**src/rtl/lut_ram_wr_arbiter.sv**
```systemverilog
`default_nettype none
// ============================================================================
//  Module      : lut_ram_wr_arbiter
//  Description : Owns the single LUT RAM write port. Shares it between two
//                requesters with round-robin arbitration and zero-fills the
//                whole RAM after reset (optional) and on request.
//  Revision    : 1.0 - initial release
// ============================================================================
module lut_ram_wr_arbiter #(
   parameter  int LUT_WIDTH      = 32,
   parameter  int LUT_DEPTH      = 256,
   parameter  int CLEAR_ON_RESET = 1,
   localparam int ADDR_W         = $clog2(LUT_DEPTH)
) (
   input  logic                 clk,
   input  logic                 rst,
   input  logic                 clear_req,
   input  logic                 req0,
   input  logic [ADDR_W-1:0]    req0_addr,
   input  logic [LUT_WIDTH-1:0] req0_data,
   output logic                 gnt0,
   input  logic                 req1,
   input  logic [ADDR_W-1:0]    req1_addr,
   input  logic [LUT_WIDTH-1:0] req1_data,
   output logic                 gnt1,
   output logic                 busy,
   output logic                 clear_done,
   output logic                 wr_en,
   output logic [ADDR_W-1:0]    wr_addr,
   output logic [LUT_WIDTH-1:0] wr_data
);

   typedef enum logic [0:0] {
      S_IDLE  = 1'b0,
      S_CLEAR = 1'b1
   } state_t;

   // Terminal fill address; the counter is compared against it so it never
   // wraps into a second pass.
   localparam logic [ADDR_W-1:0] C_LAST_ADDR = ADDR_W'(LUT_DEPTH - 1);

   state_t                 state_q;
   logic [ADDR_W-1:0]      cnt_q;
   logic                   last_q;
   logic                   wr_en_q;
   logic [ADDR_W-1:0]      wr_addr_q;
   logic [LUT_WIDTH-1:0]   wr_data_q;
   logic                   clear_done_q;

   // Round-robin grant: only in IDLE, never while a clear is being requested,
   // and when both request the one that did not win last time goes first.
   always_comb begin
      gnt0 = 1'b0;
      gnt1 = 1'b0;
      if (!rst && (state_q == S_IDLE) && !clear_req) begin
         if (req0 && req1) begin
            gnt0 = last_q;
            gnt1 = ~last_q;
         end else begin
            gnt0 = req0;
            gnt1 = req1;
         end
      end
   end

   // Control FSM with registered write-port outputs and clear sequencing.
   always_ff @(posedge clk or posedge rst) begin
      if (rst) begin
         state_q      <= (CLEAR_ON_RESET != 0) ? S_CLEAR : S_IDLE;
         cnt_q        <= '0;
         last_q       <= 1'b1;
         wr_en_q      <= 1'b0;
         wr_addr_q    <= '0;
         wr_data_q    <= '0;
         clear_done_q <= 1'b0;
      end else begin
         clear_done_q <= 1'b0;
         case (state_q)
            S_CLEAR: begin
               wr_en_q   <= 1'b1;
               wr_addr_q <= cnt_q;
               wr_data_q <= '0;
               if (cnt_q == C_LAST_ADDR) begin
                  state_q      <= S_IDLE;
                  clear_done_q <= 1'b1;
                  cnt_q        <= '0;
               end else begin
                  cnt_q <= cnt_q + 1'b1;
               end
            end
            default: begin
               if (clear_req) begin
                  state_q <= S_CLEAR;
                  cnt_q   <= '0;
                  wr_en_q <= 1'b0;
               end else if (gnt0) begin
                  wr_en_q   <= 1'b1;
                  wr_addr_q <= req0_addr;
                  wr_data_q <= req0_data;
                  last_q    <= 1'b0;
               end else if (gnt1) begin
                  wr_en_q   <= 1'b1;
                  wr_addr_q <= req1_addr;
                  wr_data_q <= req1_data;
                  last_q    <= 1'b1;
               end else begin
                  // Address and data hold; only the enable drops.
                  wr_en_q <= 1'b0;
               end
            end
         endcase
      end
   end

   assign busy       = (state_q == S_CLEAR);
   assign clear_done = clear_done_q;
   assign wr_en      = wr_en_q;
   assign wr_addr    = wr_addr_q;
   assign wr_data    = wr_data_q;

endmodule
`default_nettype wire

```
**config.mk**
```make
export PLATFORM = ihp-sg13g2
export DESIGN_NAME = lut_ram_wr_arbiter
export DESIGN_NICKNAME = d
export VERILOG_FILES = /design/src/rtl/lut_ram_wr_arbiter.sv
export SDC_FILE = /design/constraint.sdc
export NUM_CORES = 1
export LEC_CHECK = 0
export BUFFER_PORTS_ARGS = -buffer_cell sg13g2_buf_2
export CAP_MARGIN = 15
export CORE_MARGIN = 17
export CORE_UTILIZATION = 44
export DETAILED_ROUTE_END_ITERATION = 16
export GPL_TIMING_DRIVEN = 1
export PLACE_DENSITY = 0.75
export REMOVE_ABC_BUFFERS = 1
export SETUP_SLACK_MARGIN = 0.3
export SYNTH_ARGS = -nofsm -noshare
export SYNTH_HDL_FRONTEND = slang
export SYNTH_SLANG_ARGS = --single-unit
```
**constraint.sdc**
```tcl
create_clock -name clk -period 1.45 [get_ports clk]
set_input_delay 0.29 -clock clk [delete_from_list [all_inputs] [get_ports clk]]
set_output_delay 0.29 -clock clk [all_outputs]
set_load 0.01 [all_outputs]
```
==> impl_metrics.ini, run 1 <==
[status]
status = finished, final reports clean

[clocking]
cts_tree = built
cts.clk_slew.worst_paths_ps = 50
cts_inserted_buffers = 9
cts_buffer_depth = 2
insertion_delay_ps = 230
h-tree-depth = 3
holdBufCountCts = 0
root_buffer = buf_4
cts.sinks = 52

[layout]
syn_to_final_growth_pct = 28.3
antennaDiodeCount = 0
regArea_mm2 = 0.00255
post-route-util = 0.580
fin_nets = 504
drive_gt1_frac = 0.385
nFillCells = 628
multi_input_area_mm2 = 0.00238

[drt]
vias = 2207
wirelength_um = 10900
wl_per_cell_um = 25.8
drc = 0
viasPerCell = 5.24
drtAntennaViolNets = 0
dr.pass1.iters = 4
drt_iter0_drc = 110

[global_routing]
grt_remaining_overflow = 0
antenna_found_initial = 0
first_global_vias = 2519
grt_pass1_wl_um = 16200
grt_max_degree = 9
gr-usage-all-layers = 0.0716

[floorplanning]
start_util = 0.452
row_count = 28
dieArea_mm2 = 0.0203
core_mm2 = 0.0114
die_height_um = 142
fp.dieW_um = 142
io_pins = 130
num_tap_cells = 0

[logic_synthesis]
yosysWarnings = 1
synth_seq_area_share = 0.493
syn_avg_cell_area_um2 = 20.4
synth_top_cell_by_area = dfrbpq_1
synth.distinct_cells = 27
postSynthCellCount = 254
yosysTopAreaCellShare = 0.493
synthTopCellsByArea = dfrbpq_1, mux2_1, and2_1
synth-seq-cells = 52
syn-cell-area_mm2 = 0.00517

[sta]
final.setup_skew_ps = 3.76
period_share = 0.777
min_period_ps = 1130
setup_viol = 0
drv_fanout = 0
hold_ws_ps = 267
rsz0062_at_grt = true
relSlewSlack = 0.916
fmax_mhz = 888
worstMarginPinSlew_ps = 210
hold_viol = 0
slew_viol_final = 0

[power]
peakVddDrop_uv = 4350
cellLeakagePower_nw = 339
power_density_mw_per_mm2 = 511

[placement]
dp_hpwl_um = 9040
place_congestion = 0.538
io_buffers = 129

[job]
maxCapViolations = 0

[critical_path]
critPathMaxFanout = 5
cp-end-kind = output port
path_cells = nand2b_2 > nor2_2 > and3_1 > buf_2
crit_path_start_kind = flop
arrival_ps = 840
cp_num_buf_inv = 1
crit_type = flop to output port
ff2ff_setup_slack_ps = 340
cp_top_family = simple AND/OR/NAND/NOR gates
max_stage_delay_ps = 220
crit_path_top_delay_cell = dfrbpq_2
required_ps = 1160

[min_path]
worstHoldPathType = input port to flop
[routing by layer]
metal   wire (um)  track usage  vias up
Metal5          0            0        -
Metal4         57            0        0
Metal3       4990        0.117        9
Metal2       5800        0.175      948
Metal1          -            -     1250
[where the power goes]
part           switching [mW]  total (mW)  internal, mW
sequential              0.112        2.31          2.19
combinational           0.231       0.550         0.319
clock                   0.300       0.538         0.237
total                   0.643        3.39          2.75
[what timing repair did]
action	CTS	global route
resized for setup	5	3
cloned	0	0
setup buffers	2	4
setup endpoints to repair	2	15
pin swaps	1	3
[sequential cells by signal, summed over array words and instances, names as in the netlist]
register / flops
last_q: 1
wr_addr: 8
wr_data: 32
cnt_q: 8
clear_done: 1
busy: 1
wr_en: 1
[path summary, 6_finish.rpt]
check                         start     endpoint  cells past startpoint
max                            busy         gnt1                      4
min                            req0       last_q                      3
max reg2reg                  last_q  wr_data[20]                      7
min reg2reg                cnt_q[7]   clear_done                      2
max in group asynchronous       rst  wr_data[29]                      4
min in group asynchronous       rst  wr_data[17]                      2
[worst register-to-register path: cells and delay by family, from the launching register on]
kind	cells	stage delay, ps
buffers and inverters	3	330
multiplexers	2	320
flip-flops	1	190
AND/OR/NAND/NOR	2	160
[Yosys cell counts]
cell type and count:
nand2b_1 5, nand2_1 18, nand3b_1 7, and3_1 2
or3_1 1, buf_4 4, xor2_1 3, and2_1 35
nand4_1 1, a221oi_1 1, or2_1 1, nand3_1 4
o21ai_1 14, a21oi_1 2, buf_1 5, inv_1 3
dfrbpq_1 52, mux2_1 72, buf_2 2, nor3_2 1
xnor2_1 1, nor2_1 5, nor2_2 1, buf_8 5
a21o_1 7, nor2b_1 1, nand2b_2 1
[cells by family after synthesis]
kind of cell | synth area share
AOI/OAI and AO/OA | 0.0481
muxes | 0.253
and+or+nand+nor | 0.148
buffers and inverters | 0.0477
xor gates and xnor gates | 0.0112
DFF | 0.493
[final cells by class]
type / count / area share
Timing Repair Buffer: 170 / 0.231
Clock inverter: 4 / 0.00328
Clock buffer: 9 / 0.0197
Inverter: 3 / 0.00246
Sequential cell: 52 / 0.384
Multi-Input combinational cell: 183 / 0.359
[cells in the final DEF, fill, tap and decap left out]
| master | Yosys | layout |
|---|---|---|
| nand2_1 | 18 | 18 |
| a21o_1 | 7 | 7 |
| buf_1 | 5 | 24 |
| mux2_1 | 72 | 72 |
| a21oi_1 | 2 | 2 |
| inv_1 | 3 | 7 |
| or3_1 | 1 | 1 |
| and3_1 | 2 | 2 |
| xnor2_1 | 1 | 1 |
| and2_1 | 35 | 34 |
| or2_1 | 1 | 1 |
| dfrbpq_1 | 52 | 50 |
| a221oi_1 | 1 | 1 |
| nand3_1 | 4 | 4 |
| nand2b_1 | 5 | 5 |
| xor2_1 | 3 | 3 |
| and2_2 | 0 | 1 |
| nand3b_1 | 7 | 7 |
| dfrbpq_2 | 0 | 2 |
| nand2b_2 | 1 | 1 |
| buf_2 | 2 | 143 |
| nor2_1 | 5 | 4 |
| nor3_2 | 1 | 1 |
| buf_8 | 5 | 2 |
| nor2_2 | 1 | 2 |
| buf_4 | 4 | 10 |
| o21ai_1 | 14 | 14 |
| nor2b_1 | 1 | 1 |
| nand4_1 | 1 | 1 |
[per-stage QoR]
stage | instance area (um2) | worst slack (ps) | instances | total power, mW | TNS [ps]
2_1_floorplan | 4940 | -756 | 238 | 2.62 | -30120
3_3_place_gp | 6400 | 183 | 402 | 2.85 | 0
3_5_place_dp | 6400 | 152 | 402 | 2.88 | 0
4_1_cts | 6590 | 308 | 417 | 3.41 | 0
5_1_grt | 6640 | 255 | 421 | 3.55 | 0
6_report | 6640 | 323 | 421 | 3.39 | 0
Power figures use the tool's default switching activity.
==> inputs of run 2 (changes only) <==
==> constraint.sdc (replaced) <==
create_clock -name clk -period 0.9 [get_ports clk]
set_input_delay 0.18 -clock clk [delete_from_list [all_inputs] [get_ports clk]]
set_output_delay 0.18 -clock clk [all_outputs]
set_load 0.01 [all_outputs]
==> impl_metrics.ini, run 2 (synthesis gave the netlist of run 1 again) <==
[status]
status = finished with violations
violations = setup timing

[drt]
wirelength_um = 12500
drc = 0
drt_iter0_drc = 125
vias = 2546
dr.pass1.iters = 4
drtAntennaViolNets = 0
viasPerCell = 5.15
wl_per_cell_um = 25.2

[clocking]
cts.clk_slew.worst_paths_ps = 50
h-tree-depth = 3
cts_buffer_depth = 2
cts.sinks = 52
cts_inserted_buffers = 9
cts_tree = built
holdBufCountCts = 0
insertion_delay_ps = 230
root_buffer = buf_4

[sta]
period_share = 1.17
relSlewSlack = 0.941
setup_viol = 51
min_period_ps = 1050
final.setup_skew_ps = 5.90
fmax_mhz = 948
hold_viol = 0
drv_fanout = 0
worstMarginPinSlew_ps = 148
slew_viol_final = 0
rsz0062_at_grt = true
fin_ws_ps = -154
tns_ps = -5090

[floorplanning]
fp.dieW_um = 142
start_util = 0.452
num_tap_cells = 0
core_mm2 = 0.0114
dieArea_mm2 = 0.0203
row_count = 28
die_height_um = 142
io_pins = 130

[global_routing]
grt_use_metal4 = 0
grt_util_metal2 = 0.201
grt_pass1_wl_um = 18000
busiest_layer = Metal2
gr-usage-all-layers = 0.0797
metal3_usage = 0.126
grt_remaining_overflow = 0
first_global_vias = 2648
grt_max_degree = 9
antenna_found_initial = 0

[critical_path]
path_cells = buf_1 > buf_2 > buf_8 > nand2b_2 > nor2_2 > and3_1 > mux2_1
max_stage_delay_ps = 210
cp_num_buf_inv = 3
arrival_ps = 1170
critPathMaxFanout = 3
required_ps = 1010
crit_path_start_kind = flop
cp-end-kind = flop
cp_top_family = simple AND/OR/NAND/NOR gates
crit_type = flop to flop
crit_path_top_delay_cell = dfrbpq_2

[placement]
dpl_worst_slack_ps = -182
place_congestion = 0.534
dp_hpwl_um = 9430
io_buffers = 129
placed_cells = 422

[power]
seq_power_share = 0.638
cellLeakagePower_nw = 291
p_switching_mw = 1.14
pwr-share-clk = 0.154
combPwrFrac = 0.209
peakVddDrop_uv = 7370
power_density_mw_per_mm2 = 728
swShare = 0.197
p_int_mw = 4.64

[layout]
post-route-util = 0.695
largest_reg_flops = 32
fin_nets = 577
layout_common_cells = buf_2, mux2_1, buf_1, dfrbpq_1, and2_1
layout_commonest_cell = buf_2
syn_to_final_growth_pct = 53.6
final_cells = 494
antennaDiodeCount = 0
drive_gt1_frac = 0.415

[job]
maxCapViolations = 0

[min_path]
worstHoldPathType = input port to flop
run 2: worst register-to-register path, stage by stage (launching register included):
cell,delay (ps)
dfrbpq_2,210
buf_1,90
buf_2,90
buf_8,80
nand2b_2,110
nor2_2,70
and3_1,150
mux2_1,160
run 2: layout make-up:
type	count	area (um2)
Inverter	3	45.4
Sequential cell	52	2560
Clock buffer	9	131
Multi-Input combinational cell	183	2410
Clock inverter	4	21.8
Fill cell	537	3490
Timing Repair Buffer	243	2780
run 2: routing by layer:
| metal | share of wire | wire length [um] |
|---|---|---|
| Metal4 | 0.0067 | 83 |
| Metal2 | 0.56 | 6980 |
| Metal3 | 0.43 | 5380 |
| Metal5 | 0 | 0 |
run 2: repair_timing:
item	4_1_cts	5_1_grt
endpoints found under the setup margin	97	108
pin swaps	10	7
setup buffers	37	22
gates resized for setup	34	36
run 2: power by group through the flow:
stage                     registers, mW  logic (mW)  clock network [mW]
after floorplan                    3.74       0.485                   0
after global placement             3.69       0.989                   0
after detailed placement           3.71        1.02                   0
after CTS                          3.66        1.09               0.904
after global routing               3.71        1.31               0.992
final                              3.69        1.21               0.888
run 2: metrics by stage:
stage                     area (um2)  total power, mW  hold WS (ps)
after global placement          6780             4.68           306
after global routing            7950             6.01           205
after detailed placement        6780             4.72           330
after floorplan                 4940             4.23           279
final                           7950             5.78           210
after CTS                       7480             5.66           192
run 2: final timing paths:
check,from,to,slack (ps),cells past startpoint
worst min-delay path,req0_addr[0],wr_addr[0],210,3
min in group asynchronous,rst,cnt_q[5],410,4
max in group asynchronous,rst,wr_data[6],320,5
worst min register to register,cnt_q[7],clear_done,350,2
worst max register to register,busy,cnt_q[7],-150,7
worst max-delay path,busy,cnt_q[7],-150,7
==> inputs of run 3 (changes only) <==
==> constraint.sdc (replaced) <==
create_clock -name clk -period 0.9 [get_ports clk]
set_input_delay 0.09 -clock clk [delete_from_list [all_inputs] [get_ports clk]]
set_output_delay 0.09 -clock clk [all_outputs]
set_load 0.01 [all_outputs]
==> impl_metrics.ini, run 3 (synthesis gave the netlist of run 1 again) <==
[critical_path]
crit_path_top_delay_cell = dfrbpq_1
crit_path_end = gnt0
cp_num_buf_inv = 3
critPathMaxFanout = 8
crit_top_cell = buf_8
ff2ff_path_depth = 7
path_cells = nand2_2 > and2_2 > buf_8 > buf_8 > and2_1 > buf_2
cp_top_family = buffers and inverters
rr_startpoint = last_q
crit_cells = 6
startpoint = last_q
required_ps = 810
crit_type = flop to output port
cp-end-kind = output port
arrival_ps = 920
ff2ff_setup_slack_ps = -90
rr_endpoint = wr_data[17]
crit_path_start_kind = flop
max_stage_delay_ps = 190

[sta]
hold_ws_ps = 91.0
worstMarginPinSlew_ps = 199
slew_viol_final = 0
fin_ws_ps = -112
rsz0062_at_grt = true
fmax_mhz = 989
relSlewSlack = 0.921
setup_viol = 43
min_period_ps = 1010
final.setup_skew_ps = 5.28
hold_viol = 0
drv_fanout = 0
period_share = 1.12

[drt]
viasPerCell = 5.28
wirelength_um = 12700
wl_per_cell_um = 25.8
dr.pass1.iters = 4
drt_iter0_drc = 152
vias = 2596
drtAntennaViolNets = 0
drc = 0

[layout]
multi_input_area_mm2 = 0.00241
antennaDiodeCount = 0
drive_gt1_frac = 0.441
regArea_mm2 = 0.00257
syn_to_final_growth_pct = 55.4
nFillCells = 524
layout_commonest_cell = buf_2
largest_reg_flops = 32
layout_common_cells = buf_2, mux2_1, buf_1, dfrbpq_1, buf_8
fin_nets = 575

[power]
p_switching_mw = 1.14
seq_power_share = 0.628
swShare = 0.194
cellLeakagePower_nw = 291
power_density_mw_per_mm2 = 736
combPwrFrac = 0.222
pwr-share-clk = 0.150
peakVddDrop_uv = 9110
p_int_mw = 4.77

[floorplanning]
row_count = 28
num_tap_cells = 0
core_mm2 = 0.0114
io_pins = 130
start_util = 0.452
fp.dieW_um = 142
dieArea_mm2 = 0.0203
die_height_um = 142

[clocking]
h-tree-depth = 3
cts_tree = built
cts_buffer_depth = 2
cts_inserted_buffers = 9
insertion_delay_ps = 230
holdBufCountCts = 0
cts.sinks = 52
cts.clk_slew.worst_paths_ps = 50
root_buffer = buf_4

[placement]
io_buffers = 129
dpl_worst_slack_ps = -127
dp_hpwl_um = 9190
place_congestion = 0.542

[global_routing]
grt_remaining_overflow = 0
gr-usage-all-layers = 0.0790
antenna_found_initial = 0
first_global_vias = 2694
grt_pass1_wl_um = 17900
grt_max_degree = 9

[status]
status = finished with violations
violations = setup timing

[min_path]
whs_path_depth = 3
worstHoldPathType = input port to flop
min_from = req0_addr[0]

[job]
maxCapViolations = 0
[run 3: changes by cell type in the layout (fill, tap and decap cells not counted), moves of 3 or more]
cell | previous run | this run
buf_8 | 21 | 37
dfrbpq_2 | 9 | 14
buf_4 | 14 | 10
dfrbpq_1 | 43 | 38
buf_16 | 10 | 7
buf_1 | 68 | 59
[run 3: metal layers]
layer | track usage | routed length (um) | vias to the layer above
Metal1 | - | - | 1391
Metal2 | 0.207 | 7090 | 1163
Metal3 | 0.119 | 5290 | 42
Metal4 | 0 | 299 | 0
Metal5 | 0 | 0 | -
[run 3: worst reg2reg max path, stage by stage, from the launching register on]
cell and delay, ps:
dfrbpq_1 190, nand2_2 30, and2_2 120, buf_8 80, buf_16 70, buf_16 80
mux2_1 170, mux2_1 130
[run 3: repair_timing]
| action | in CTS | in global routing |
|---|---|---|
| pin swaps | 14 | 8 |
| setup endpoints to repair | 95 | 97 |
| setup buffers | 39 | 20 |
| resized for setup | 48 | 36 |
[run 3: worst min path at each step]
| stage | end | slack (ps) |
|---|---|---|
| floorplan | last_q | 210 |
| detailed placement | clear_done | 320 |
| finish | wr_addr[0] | 90 |
| global placement | cnt_q[4] | 310 |
| global route | wr_addr[0] | 80 |
| CTS | wr_addr[0] | 80 |
[run 3: final cells by class]
class                   instances  area share
repair buffers                241       0.358
flip-flops and latches         52       0.320
multi-input cells             183       0.300
clock buffers                   9      0.0163
inverters                       3     0.00361
clock inverters                 4     0.00271
[run 3: per-stage QoR]
step / cell area [um2] / setup TNS (ps) / utilization / total power [mW] / std cells
floorplan: 4940 / -70480 / - / 4.23 / 238
global placement: 6770 / -2540 / 0.593 / 4.68 / 420
detailed placement: 6770 / -3800 / 0.593 / 4.71 / 420
CTS: 7630 / -2970 / 0.667 / 5.74 / 472
global route: 8040 / -5330 / 0.703 / 6.16 / 492
finish: 8040 / -2750 / 0.703 / 5.91 / 492
[run 3: power groups by stage]
| stage | combinational (mW) | sequential, mW | clock (mW) |
|---|---|---|---|
| finish | 1.31 | 3.71 | 0.889 |
| global route | 1.41 | 3.74 | 1.01 |
| CTS | 1.15 | 3.68 | 0.908 |
| detailed placement | 1.00 | 3.71 | 0 |
| global placement | 0.987 | 3.70 | 0 |
| floorplan | 0.485 | 3.74 | 0 |
